--- config.mk ---
export PLATFORM = asap7
export DESIGN_NAME = toggle_seq_ctrl
export DESIGN_NICKNAME = d
export VERILOG_FILES = /design/src/rtl/toggle_seq_pkg.sv /design/src/rtl/toggle_seq_ctrl_t_ff_bank.sv /design/src/rtl/toggle_seq_ctrl.sv
export SDC_FILE = /design/constraint.sdc
export NUM_CORES = 1
export LEC_CHECK = 0
export BUFFER_PORTS_ARGS = -buffer_cell BUFx4_ASAP7_75t_R
export CAP_MARGIN = 20
export CORE_ASPECT_RATIO = 0.8
export CORE_MARGIN = 1
export CORE_UTILIZATION = 44
export CORNER = TC
export DETAILED_ROUTE_END_ITERATION = 6
export PLACE_DENSITY = 0.65
export SLEW_MARGIN = 5
export SYNTH_ARGS = -nofsm -noshare
export SYNTH_HDL_FRONTEND = slang
export SYNTH_SLANG_ARGS = --single-unit
--- constraint.sdc ---
# times in ps, capacitances in fF
create_clock -name clk -period 495 [get_ports clk]
set_input_delay 24.75 -clock clk [delete_from_list [all_inputs] [get_ports clk]]
set_output_delay 24.75 -clock clk [all_outputs]
set_load 1 [all_outputs]
--- src/rtl/toggle_seq_pkg.sv ---
// toggle_seq_pkg: command opcodes and FSM state encoding for toggle_seq_ctrl.
package toggle_seq_pkg;
    localparam logic [1:0] OP_NOP  = 2'b00;
    localparam logic [1:0] OP_UP   = 2'b01;
    localparam logic [1:0] OP_DOWN = 2'b10;
    localparam logic [1:0] OP_LOAD = 2'b11;
    localparam logic ST_IDLE = 1'b0;
    localparam logic ST_RUN  = 1'b1;
endpackage

--- src/rtl/toggle_seq_ctrl_t_ff_bank.sv ---
// t_ff_bank: WIDTH T flip-flops with asynchronous clear; each bit flips when its toggle is set.
module t_ff_bank #(
    parameter int WIDTH = 8
) (
    input  logic             clk,
    input  logic             rst_n,
    input  logic [WIDTH-1:0] toggle,
    output logic [WIDTH-1:0] q
);
    always_ff @(posedge clk or negedge rst_n)
        if (!rst_n) q <= '0;
        else        q <= q ^ toggle;
endmodule

--- src/rtl/toggle_seq_ctrl.sv ---
// toggle_seq_ctrl: sequences NOP/UP/DOWN/LOAD commands into per-cycle toggle vectors for a T-FF bank.
// Define TOGGLE_SEQ_SATURATE_EN to hold q at the boundary instead of wrapping modulo 2^WIDTH.
module toggle_seq_ctrl
    import toggle_seq_pkg::*;
#(
    parameter int WIDTH = 8,
    parameter int LEN_W = 8
) (
    input  logic             clk,
    input  logic             rst_n,
    input  logic             cmd_valid,
    output logic             cmd_ready,
    input  logic [1:0]       cmd_op,
    input  logic [WIDTH-1:0] cmd_data,
    input  logic [LEN_W-1:0] cmd_len,
    output logic             busy,
    output logic [WIDTH-1:0] toggle,
    output logic [WIDTH-1:0] q,
    output logic             done,
    output logic             wrap
);
    logic             st;
    logic [1:0]       op;
    logic [WIDTH-1:0] data, up_t, dn_t, step_t;
    logic [LEN_W-1:0] cnt;
    logic             live, last, bound;

    assign cmd_ready = st == ST_IDLE;
    assign busy      = st == ST_RUN;
    assign live      = cnt != '0;
    assign last      = cnt <= LEN_W'(1);
    assign bound     = (op == OP_UP && &q) || (op == OP_DOWN && ~|q);

    // carry/borrow chains of a binary counter expressed as T-FF toggles
    assign up_t[0] = 1'b1;
    assign dn_t[0] = 1'b1;
    for (genvar i = 1; i < WIDTH; i++) begin : g_chain
        assign up_t[i] = &q[i-1:0];
        assign dn_t[i] = ~|q[i-1:0];
    end

    always_comb
        step_t = op == OP_LOAD ? q ^ data :
                 op == OP_UP   ? up_t     :
                 op == OP_DOWN ? dn_t     : '0;

`ifdef TOGGLE_SEQ_SATURATE_EN
    assign toggle = busy && live && !bound ? step_t : '0;
`else
    assign toggle = busy && live ? step_t : '0;
`endif

    always_ff @(posedge clk or negedge rst_n)
        if (!rst_n) begin
            st   <= ST_IDLE;
            op   <= OP_NOP;
            data <= '0;
            cnt  <= '0;
            done <= 1'b0;
            wrap <= 1'b0;
        end else begin
            done <= busy && last;
            wrap <= busy && live && bound;
            if (cmd_ready && cmd_valid) begin
                st   <= ST_RUN;
                op   <= cmd_op;
                data <= cmd_data;
                // NOP/LOAD take exactly one step regardless of cmd_len
                cnt  <= (cmd_op == OP_UP || cmd_op == OP_DOWN) ? cmd_len : LEN_W'(1);
            end else if (busy) begin
                st  <= last ? ST_IDLE : ST_RUN;
                cnt <= live ? cnt - LEN_W'(1) : cnt;
            end
        end

    t_ff_bank #(.WIDTH(WIDTH)) u_bank (
        .clk    (clk),
        .rst_n  (rst_n),
        .toggle (toggle),
        .q      (q)
    );
endmodule

-- Word-level counts from Yosys, hierarchy flattened
Index checks and enable logic that the tools add are counted.
- bits in registers: 29
- latch bits: 0
- RAM bits: 0
- memory bits (read-only): 0
- output and inout bits: 20
- memories: 0
- add/sub/neg operators: 1
- multiply operators: 0
- divide/modulo/power cells: 0
- order comparisons: 1
- equality and inequality tests: 5
- shift operators: 0
- mux-type cells: 11
- bitwise operators: 3
- reduce and logical (&&, ||, !) cells: 34
- operator list (kind ; count):
    two-way mux 8 bit ; 8
    XOR 8 bit ; 2
    less-or-equal comparator 8 x 1 -> 1 bit (second input constant) ; 1
    logical NOT 1 bit ; 8
    AND reduction 8 bit ; 1
    nonzero test 8 bit ; 1
    OR reduction 8 bit ; 1
    subtractor 8 x 1 -> 8 bit (second input constant) ; 1
    AND reduction 7 bit ; 1
    OR reduction 7 bit ; 1
    == test 2 bit (second input constant) ; 3
    logical AND 1 bit ; 6
    AND reduction 6 bit ; 1
    OR reduction 6 bit ; 1
    AND reduction 5 bit ; 1
    OR reduction 5 bit ; 1
    == test 2 x 1 -> 1 bit (second input constant) ; 2
    AND reduction 2 bit ; 2
    AND reduction 4 bit ; 1
    nonzero test 2 bit ; 2
    OR reduction 4 bit ; 1
    two-way mux 1 bit ; 3
    AND reduction 3 bit ; 1
    OR reduction 3 bit ; 1
    3 further kinds ; 4

-- Depth between registers and ports, before layout
Gate-level depths: netlist of the first run.
- depth in word-level cells: 7
- gate-level depth with buffers: 6

-- By module
From an unflattened synthesis of the first run, not the netlist that was laid out.
- cells, all modules: 177
- area, all modules: 25.967 µm²
- by module, submodules not included (module ; instances ; cells an instance ; area each (µm²) ; seq. area each (µm²)):
    toggle_seq_ctrl ; 1 ; 152 ; 21.141 ; 7.961
    t_ff_bank ; 1 ; 25 ; 4.826 ; 3.033

-- Worst setup path after synthesis of the first run
OpenSTA, ideal clock, no wires.
- path type: register -> output
- start point: reg u_bank.q[2]
- end point: out toggle[7]
- data arrival time: 247.2 ps
- setup slack: 223.0 ps
- cell stages (with the launch flop): 6
- path through: DFFASRHQNx1 > OR4x1 > OR5x1 > OAI22x1 > OA21x2 > OA21x2
- longest elaborated chain between the ends: 6
- elaborated cells on any way between the ends: 7
- classes of those cells: mux: 4; reduce/logical: 3
- RTL lines (what ; RTL line ; RTL):
    from (decl) ; toggle_seq_ctrl_t_ff_bank.sv:8 ; output logic [WIDTH-1:0] q
    from (signal assigned) ; toggle_seq_ctrl_t_ff_bank.sv:12 ; else q <= q ^ toggle;
    OR reduction 7 bit ; toggle_seq_ctrl.sv:39 ; assign dn_t[i] = ~|q[i-1:0];
    logical NOT 1 bit ; toggle_seq_ctrl.sv:39 ;
    two-way mux 8 bit ; toggle_seq_ctrl.sv:45 ; op == OP_DOWN ? dn_t : '0;
    two-way mux 8 bit * ; toggle_seq_ctrl.sv:44 ; op == OP_UP ? up_t :
    two-way mux 8 bit * ; toggle_seq_ctrl.sv:43 ; step_t = op == OP_LOAD ? q ^ data :
    two-way mux 8 bit * ; toggle_seq_ctrl.sv:50 ; assign toggle = busy && live ? step_t : '0;
    to (decl) ; toggle_seq_ctrl.sv:17 ; output logic [WIDTH-1:0] toggle,
Every way passes the cells marked *; elsewhere a longest branch is shown, timed or not.

-- Final worst setup path of the first run
- start point: reg op[0]
- end point: out toggle[6]
- longest elaborated chain between the ends: 5
- elaborated cells on any way between the ends: 7
- classes of those cells: eq/ne: 3; mux: 4
- RTL lines (what ; RTL line ; RTL):
    from (decl) ; toggle_seq_ctrl.sv:23 ; logic [1:0] op;
    from (signal assigned) ; toggle_seq_ctrl.sv:66 ; op <= cmd_op;
    == test 2 bit ; toggle_seq_ctrl.sv:45 ;
    two-way mux 8 bit ; toggle_seq_ctrl.sv:45 ;
    two-way mux 8 bit ; toggle_seq_ctrl.sv:44 ;
    two-way mux 8 bit * ; toggle_seq_ctrl.sv:43 ;
    two-way mux 8 bit * ; toggle_seq_ctrl.sv:50 ;
Marks and branches as above.

==> results of run 1 <==
## logic make-up after synthesis
kind of cell           count (synthesis)  share of synthesized area
AO/OA/AOI/OAI                         62                     0.2599
XOR/XNOR                              13                    0.07479
buffers and inverters                 29                    0.06224
flip-flops                            29                     0.3944
other                                  1                   0.001569
AND/OR/NAND/NOR                       61                     0.2071
## cells in the mapped netlist
master,n
NOR2x1,16
AO222x2,1
NOR3x1,1
INVx4,1
AO22x1,5
AND2x2,7
OR2x2,3
NAND2x1,5
OA21x2,8
XNOR2x2,9
AO32x1,2
DFFASRHQNx1,29
INVx2,3
INVx1,16
OAI22x1,4
AO221x1,3
BUFx2,5
AOI22x1,1
OR5x1,2
OR3x1,5
TIEHIx1,1
AO21x1,19
AND4x1,5
NAND3x2,1
OR4x1,2
AOI21x1,6
AOI211x1,4
OA211x2,3
OAI21x1,3
BUFx3,3
BUFx6f,1
AND3x1,14
OA22x2,3
XOR2x2,4
## final timing paths
| path | startpoint | to | slack (ps) | cells after the start |
|---|---|---|---|---|
| setup reg to reg | busy | cnt[2] | 190 | 4 |
| max in group asynchronous | rst_n | cnt[0] | 418 | 4 |
| setup / recovery | op[0] | toggle[6] | 119 | 6 |
| min in group asynchronous | rst_n | op[0] | 5 | 3 |
| hold reg to reg | cnt[1] | cnt[1] | 67 | 1 |
| hold / removal | cmd_len[6] | cnt[6] | 4 | 2 |
## sequential cells by signal (all words and copies together) (netlist names)
name / cells
cnt: 8
data: 8
busy: 1
op: 2
done: 1
wrap: 1
u_bank.q: 8
## per-stage QoR
stage          setup slack (ps)  utilization  instance area, µm²  power (mW)  hold WS (ps)
2_1_floorplan             223.0            -               29.10      0.3760         3.587
6_report                  119.4       0.5708               35.49      0.4743         4.132
5_1_grt                   108.7       0.5708               35.49      0.4927         2.070
3_3_place_gp              182.8       0.5457               33.93      0.4315         41.16
4_1_cts                   120.0       0.5697               35.41      0.4762       0.04494
3_5_place_dp              178.8       0.5457               33.93      0.4327         41.18
## routing by layer
metal | part of all wire | wire length, µm
M7 | 0 | 0
M6 | 0 | 0
M5 | 0.044 | 25
M4 | 0.079 | 45
M3 | 0.44 | 248
M2 | 0.44 | 249
## power groups by stage
stage                     registers [mW]  logic, mW  clock network (mW)
after floorplan                    0.155      0.221                   0
after global placement             0.175      0.256                   0
after detailed placement           0.175      0.257                   0
after CTS                          0.173      0.260              0.0431
after global routing               0.177      0.271              0.0445
final                              0.174      0.259              0.0419
## cell usage in the layout, fill, tap and decap left out, drive strengths merged, types with 4 or more instances in the layout
master and n:
BUF 60, DFFASRHQN 29, TIEHI 29, INV 20, AO21 19, NOR2 16, AND3 14, XNOR2 9
OA21 8, AND2 7, AOI21 6, AND4 5, NAND2 5, OR3 5, AO22 5, XOR2 4
OAI22 4, AOI211 4
## cell type report
class	count	share of cell area
Multi-Input combinational cell	136	0.4256
Sequential cell	29	0.3098
Timing Repair Buffer	53	0.1417
Tap cell	52	0.04273
Tie cell	29	0.03574
Inverter	20	0.02712
Clock buffer	7	0.01726
## worst max-delay path, cell delays in order (launching register included)
cell and delay, ps:
DFFASRHQNx1 106, NAND3x2 24, OR5x1 66, OA21x2 36, AOI21x1 18, OA21x2 28
BUFx4 23
==> results.md, run 1 <==
* Multi-input gate area at 15.10 µm²
* Sequential power share at 0.366
* Slew margin rel. at 0.5815
* PD cells at 13,370 nW/µm²
* CP Capture Type: output port
* Gpl congestion at 0.5569
* FF+latch area at 10.99 µm²
* Clock buffer depth at 2
* Clock-pin slew on the worst setup and hold paths at a little under 30 ps
* Fmax at 2.663 GHz
* Port-buffer cells at 40
* Syn-to-layout area delta at 27.30%
* # rows at 26
* CTS Root Cell: BUFx2
* HPWL Detailed at approximately 420 µm
* Fraction of synthesized cell area taken by the top area cell type at 0.3944
* Post-route setup TNS at 0 ps
* CP max FO at 11
* Leak Pwr at 25.75 nW
* Width of the die at 10.90 µm
* First-pass GRT wire length at 880 µm
* WL final at 568 µm
* Core area at between 60 and 70 µm²
* IO Count at 41
* Fin. Hold Viols at 0
* Path category of the worst min-delay check: primary input to flip-flop
* Die area at 99.39 µm²
* RSZ-0062 raised after global routing: false
* Mapped Cells at 195
* Switch share at 0.3975
* Final Non-Filler Cells at 326
* H-tree Lvls at 2
* Overall routing resource usage at 0.07059
* Vias per std cell at 6.546
* Int Pwr at approximately 0.29 mW
* Comb power frac at 0.545
* Netlist cell types at 34
* P_sw at 0.1886 mW
* Worst Max-Slew Pin Slew at 133.9 ps
* Grt ovf at 0
* Ys Warns at 1
* DRC viols at 0
* ANT nets after route at 0
* Setup Fix Bufs, Post-CTS at 0
* Fillcell total at 372
* Clock power share at 0.088
* Startpoint type of the worst setup path: flip-flop
* Hold_buf cts at 12
* DRT iter0 DRCs at 62
* Max rail drop VDD at 0.002788 V
* Drt first pass iters at 3
* Max-slew violations at 0
* Required @ worst endpoint at 470 ps
* CTS sink cnt at 29
* Clock latency on the worst-skew pair at 50 ps
* Synthesized area per cell at 0.1430 µm²
* Final Critical Period at 375.6 ps
* Synthesized flop and latch total at 29
* Post_cts resized at 0
* Placed cells at 306
* Arrival time worst endpoint at between 300 and 400 ps
* Number of diodes at 0
* Total clock buffers created by CTS at 5
* Status: completed
* Vias in the first global route at 1,879
* Max Cap Viol at 0
* TritonCTS clock tree: built
* WL/cell at 1.742 µm
* M4 usage at 0.02108
* Top cells by area, synth: DFFASRHQNx1 39%, AO21x1 6.0%, XNOR2x2 5.2%
* Vias post-DR at roughly 2,100
* Post-Syn Area at 27.88 µm²
* Area leader, netlist: DFFASRHQNx1
* Clock skew at about 5.1 ps
* Final worst path period share at 0.7587
* Setup-failing EPs final at 0
* Starting Density at 0.4484
* Largest net degree at the start of global routing at 20
* Final net count at 295
* Busiest grt layer: M2
* Die Y at 9.119 µm
* Share of cells above drive strength 1 at 0.3759
* M2 GRT Util at 0.1764
* Register area share after synthesis at 0.3944
* M3 Usage GRT at 0.1231
* Worst setup path category: flip-flop to output port
(Power assumes the default switching activity.)
==> inputs of run 2 (changes only) <==
Settings changed: PLACE_DENSITY 0.65 to 0.67.
Clock period 495 ps to 310 ps, I/O delays scaled along.
==> run 2 against run 1 <==
The run now ends with negative setup slack unresolved; core utilization grew 6.1 points; first-iteration DRC count down 26%; register-to-register slack lost 160 ps; die area unchanged; cell count grew 13%; non-clock buffer count up 41; worst hold slack improved by 0.76 ps; final area up 11%; wire length up 6.3%; sequential share of layout area decreased by 3.0 points; largest cell class unchanged.
==> results.md, run 2 (synthesis results as in run 1) <==
* Final net count at 336 (+14%)
* Arrival time worst endpoint at 306 ps (-45 ps)
* CTS sink cnt at 29 (unchanged)
* WL final at 604 µm (+6.3%)
* Vias post-DR at 2,322 (+8.8%)
* Leading cell type in the layout, fill and taps excluded: BUFx3
* Overall routing resource usage at 0.07588 (+0.005289)
* Syn-to-layout area delta at 40.95%
* Startpoint type of the worst setup path: flip-flop
* Setup ws final at -11.25 ps (-130.7 ps)
* # rows at 26 (unchanged)
* Fin. Hold Viols at 0 (unchanged)
* Clock-pin slew on the worst setup and hold paths at 28 ps (about the same)
* Grt ovf at 0 (unchanged)
* Final worst path period share at 1.036
* Commonest cells after routing, fill and taps aside: 38 x BUFx3, 35 x BUFx4, 29 x DFFASRHQNx1, 29 x TIEHIx1, 21 x BUFx2
* Placed instance area at 35.33 µm² (+4.1%)
* Vias in the first global route at 2,124 (+13%)
* CP max FO at 4 (-7)
* Vias per std cell at 6.327 (-3.3%)
* Clock skew at 4.245 ps (-0.8843 ps)
* Gpl congestion at 0.5292 (-5.0%)
* WL/cell at 1.646 µm (-5.5%)
* HPWL Detailed at 432.4 µm (+2.9%)
* Die area at 99.39 µm² (unchanged)
* Max-slew violations at 0 (unchanged)
* Path category of the worst min-delay check: primary input to flip-flop
* Status: finished, violations left
* Worst setup path category: flip-flop to output port
* Worst Max-Slew Pin Slew at 125.9 ps (-8.016 ps)
* RR Startpoint: u_bank.q[0]
* Leak Pwr at 32.06 nW (+24%)
* CTS Root Cell: BUFx2
* Total clock buffers created by CTS at 5 (unchanged)
* Required @ worst endpoint at 295 ps (-176 ps)
* DRT iter0 DRCs at 46 (-26%)
* Regs by FF count: cnt x8, data x8, u_bank.q x8
* RSZ-0062 raised after global routing: true
* Port-buffer cells at 40 (unchanged)
* CP Capture Type: output port
* Max rail drop VDD at 0.005570 V (+100%)
* First-pass GRT wire length at 956 µm (+8.6%)
* PD cells at 21,750 nW/µm² (+63%)
* Final Instance Area at 39.29 µm² (+11%)
* Width of the die at 10.90 µm (unchanged)
* DRC viols at 0 (unchanged)
* Fmax at 3.113 GHz
* Post-route setup TNS at -28.20 ps (-28.20 ps)
* HP Start: cmd_op[0]
* H-tree Lvls at 2 (unchanged)
* Crit path from: u_bank.q[3]
* Largest net degree at the start of global routing at 30 (+50%)
* Die Y at 9.119 µm (unchanged)
* Clock buffer depth at 2 (unchanged)
* Share of cells above drive strength 1 at 0.4603 (+0.08441)
* ANT nets after route at 0 (unchanged)
* Number of diodes at 0 (unchanged)
* TritonCTS clock tree: built
* Max Cap Viol at 0 (unchanged)
* DP Worst Slack at 25.82 ps (-153.0 ps)
* Clock latency on the worst-skew pair at 49 ps (about the same)
* IO Count at 41 (unchanged)
* Starting Density at 0.4484 (unchanged)
* Drt first pass iters at 3 (unchanged)
* Failing checks: negative setup slack
* Slew margin rel. at 0.6066 (+0.02505)
* Final Power at 0.8546 mW (+80%)
* Final Critical Period at 321.3 ps
* Core area at 62.17 µm² (unchanged)
* Setup-failing EPs final at 4 (+4)
run 2: routing by layer:
layer  global-route usage  vias up  routed length [µm]
M5                0.02321        0                  23
M6                      0        0                   0
M4                0.02267       31                  54
M7                      0        -                   0
M2                 0.1774     1232                 244
M3                 0.1458      160                 281
M1                      -      899                   -
run 2: worst paths after layout:
path | to | slack [ps] | cells past startpoint
setup / recovery | toggle[7] | -11 | 7
hold / removal | op[0] | 5 | 3
setup reg to reg | u_bank.q[4] | 31 | 6
hold reg to reg | u_bank.q[7] | 70 | 1
max in group asynchronous | cnt[1] | 258 | 3
min in group asynchronous | u_bank.q[1] | 20 | 3
run 2: repair_timing:
action	in CTS	in global routing
pin swaps	6	9
hold buffers	15	0
hold endpoints to repair	42	0
endpoints found under the setup margin	7	6
resized for setup	9	2
setup buffers	9	14
run 2: worst max-delay path, cell delays in order, from the launching register on:
cell and delay [ps]:
DFFASRHQNx1 70, BUFx3 27, INVx3 8, OR5x1 61, OAI22x1 23, OA21x2 27, OA21x2 23, BUFx6f 16
run 2: stage by stage:
| step | instances | utilization | hold slack (ps) |
|---|---|---|---|
| after floorplan | 223 | - | -5.663 |
| after global placement | 322 | 0.5682 | 31.39 |
| after detailed placement | 322 | 0.5682 | 31.95 |
| after CTS | 353 | 0.6116 | 3.093 |
| after global routing | 367 | 0.6320 | 1.535 |
| final | 367 | 0.6320 | 4.890 |
run 2: power breakdown:
group | internal (mW) | total [mW] | switching, mW | leakage [nW]
Clock | 0.0303 | 0.0671 | 0.0368 | 0.648
Sequential | 0.184 | 0.238 | 0.0537 | 4.98
Combinational | 0.316 | 0.550 | 0.234 | 26.4
Total | 0.530 | 0.855 | 0.324 | 32.1
run 2: final cells by class:
cell class	instances	area [µm²]
multi-input combinational	136	15.12
sequential	29	10.99
clock buffer	7	0.6124
timing repair buffer	94	8.806
tap	52	1.516
fill	342	22.88
tie	29	1.268
inverter	20	0.9769
==> inputs of run 3 (changes only) <==
Settings changed: CORE_MARGIN 1 to default.
Clock period 310 ps to 270 ps, I/O delays scaled along.
==> run 3 against run 2 <==
Highest routed layer unchanged; register-to-register slack got worse by 40 ps; total power rose by 22%; the run still ends with negative setup slack unresolved; clock power rose by 46%; critical path depth did not move; critical path type unchanged; clock skew rose by 0.59 ps; worst hold slack got worse by 0.22 ps; via count rose by 4.1%.
==> results.md, run 3 (synthesis results as in run 1) <==
* Port-buffer cells at 40 (unchanged)
* RSZ-0062 raised after global routing: true
* Max rail drop VDD at 0.007000 V (+26%)
* M4 usage at 0.02347 (+0.0007955)
* Placed instance area at 36.35 µm² (+2.9%)
* Worst Max-Slew Pin Slew at 132.4 ps (+6.500 ps)
* Final worst path period share at 1.173
* Int Pwr at 0.6547 mW (+23%)
* M2 GRT Util at 0.1919 (+0.01453)
* Vias in the first global route at 2,143 (+0.89%)
* WL/cell at 1.654 µm (+0.52%)
* RR Startpoint: op[0]
* Crit path from: u_bank.q[3]
* Status: finished, violations left
* Setup-failing EPs final at 9 (+5)
* Fillcell total at 340 (-0.58%)
* Reg2reg end: u_bank.q[2]
* Syn-to-layout area delta at 46.34%
* Max-slew violations at 0 (unchanged)
* Required @ worst endpoint at 257 ps (-38 ps)
* Setup ws final at -46.65 ps (-35.40 ps)
* Vias per std cell at 6.377 (+0.80%)
* CP Capture Type: output port
* Worst setup path category: flip-flop to output port
* Worst reg-to-reg path cell count at 8 (+2)
* DRT iter0 DRCs at 53 (+15%)
* Arrival time worst endpoint at 303 ps (-3 ps)
* Die Y at 9.119 µm (unchanged)
* Leak Pwr at 34.60 nW (+7.9%)
* Clock buffer depth at 2 (unchanged)
* Die area at 99.39 µm² (unchanged)
* HPWL Detailed at 467.5 µm (+8.1%)
* Overall routing resource usage at 0.07877 (+0.002889)
* Max Cap Viol at 0 (unchanged)
* H-tree Lvls at 2 (unchanged)
* Final Critical Period at 316.7 ps
* Clock-pin slew on the worst setup and hold paths at 30 ps (+2 ps)
* Switch share at 0.3708 (-0.008466)
* Commonest cells after routing, fill and taps aside: 43 x BUFx3, 34 x BUFx4, 29 x DFFASRHQNx1, 29 x TIEHIx1, 24 x BUFx2
* P_sw at 0.3858 mW (+19%)
* Clock latency on the worst-skew pair at 50 ps (about the same)
* PD cells at 25,510 nW/µm² (+17%)
* Post-route setup TNS at -298.0 ps (-269.8 ps)
* # rows at 26 (unchanged)
* Busiest grt layer: M2
* HP Start: cmd_valid
* ANT nets after route at 0 (unchanged)
* Regs by FF count: cnt x8, data x8, u_bank.q x8
* Path category of the worst min-delay check: primary input to flip-flop
* Width of the die at 10.90 µm (unchanged)
* Comb power frac at 0.645 (about the same)
* Clock skew at 4.834 ps (+0.5896 ps)
* Worst reg2reg setup slack at -9 ps (-40 ps)
* Drt first pass iters at 4 (+1)
* Fmax at 3.158 GHz
* Gpl congestion at 0.5508 (+4.1%)
* First-pass GRT wire length at 994 µm (+4.0%)
* Vias post-DR at 2,417 (+4.1%)
* Grt ovf at 0 (unchanged)
* Failing checks: negative setup slack
* DRC viols at 0 (unchanged)
* Sequential power share at 0.261 (-0.017)
* CTS Root Cell: BUFx2
* M3 Usage GRT at 0.1461 (+0.0003292)
* IO Count at 41 (unchanged)
* Number of diodes at 0 (unchanged)
* Clock power share at 0.094 (+0.015)
* Total clock buffers created by CTS at 5 (unchanged)
* Core area at 62.17 µm² (unchanged)
* Slew margin rel. at 0.5863 (-0.02031)
* CTS sink cnt at 29 (unchanged)
* Leading cell type in the layout, fill and taps excluded: BUFx3
* Largest net degree at the start of global routing at 30 (unchanged)
* WL final at 627 µm (+3.8%)
* Sink of the worst hold path: op[1]
* Share of cells above drive strength 1 at 0.4893 (+0.02898)
* CP max FO at 4 (unchanged)
* TritonCTS clock tree: built
* Final net count at 347 (+3.3%)
* Starting Density at 0.4484 (unchanged)
* Fin. Hold Viols at 0 (unchanged)
* Final Instance Area at 40.79 µm² (+3.8%)
* WHS Path Cells at 3 (unchanged)
* Startpoint type of the worst setup path: flip-flop
-- run 3: cell types whose count changed in the layout (fill, tap and decap cells not counted), sizes merged --
| cell | before | now |
|---|---|---|
| BUF | 101 | 113 |
-- run 3: how the worst max path moves through the flow --
| stage | to | slack (ps) | cells past startpoint |
|---|---|---|---|
| final | toggle[7] | -47 | 7 |
| after global routing | toggle[7] | -57 | 7 |
| after CTS | toggle[6] | -52 | 6 |
| after detailed placement | toggle[6] | -0.9 | 7 |
| after global placement | toggle[7] | 1 | 7 |
| after floorplan | u_bank.q[6] | 2 | 5 |
-- run 3: critical path, stage by stage (launching register included) --
cell and delay (ps):
DFFASRHQNx1 63, BUFx3 24, INVx2 11, OR5x1 62
OAI22x1 26, OA21x2 28, OA21x2 23, BUFx6f 16
-- run 3: cell type report --
class | count | area [µm²] | share of cell area
repair buffers | 105 | 9.914 | 0.2430
clock buffers | 8 | 0.8456 | 0.02073
multi-input cells | 136 | 15.28 | 0.3746
tie cells | 29 | 1.268 | 0.03109
well taps | 52 | 1.516 | 0.03717
flip-flops and latches | 29 | 10.99 | 0.2695
inverters | 20 | 0.9769 | 0.02395
-- run 3: power groups by stage --
stage / Combinational [mW] / Clock [mW] / Sequential (mW)
floorplan: 0.406 / 0 / 0.284
global placement: 0.595 / 0 / 0.276
detailed placement: 0.597 / 0 / 0.277
CTS: 0.643 / 0.0989 / 0.273
global route: 0.697 / 0.103 / 0.277
finish: 0.671 / 0.0978 / 0.272
-- run 3: metal layers --
layer / vias to the layer above / wire (µm)
M4: 30 / 61
M6: 0 / 0
M5: 0 / 25
M2: 1303 / 256
M7: - / 0
M1: 922 / -
M3: 162 / 284
-- run 3: repair_timing --
action	in CTS	in global routing
hold buffers	15	3
setup buffers	13	7
setup endpoints to repair	8	12
hold endpoints to repair	42	3
resized for setup	12	5
pin swaps	14	7
-- run 3: through the flow --
step	total power, mW	hold slack (ps)	setup slack, ps	utilization	std cells
finish	1.041	4.675	-46.65	0.6562	379
global route	1.076	0.04486	-57.01	0.6562	379
CTS	1.015	0.2593	-51.51	0.6402	369
detailed placement	0.8737	28.59	-0.9212	0.5847	333
global placement	0.8706	28.05	1.497	0.5847	333
floorplan	0.6893	-7.663	2.450	-	223
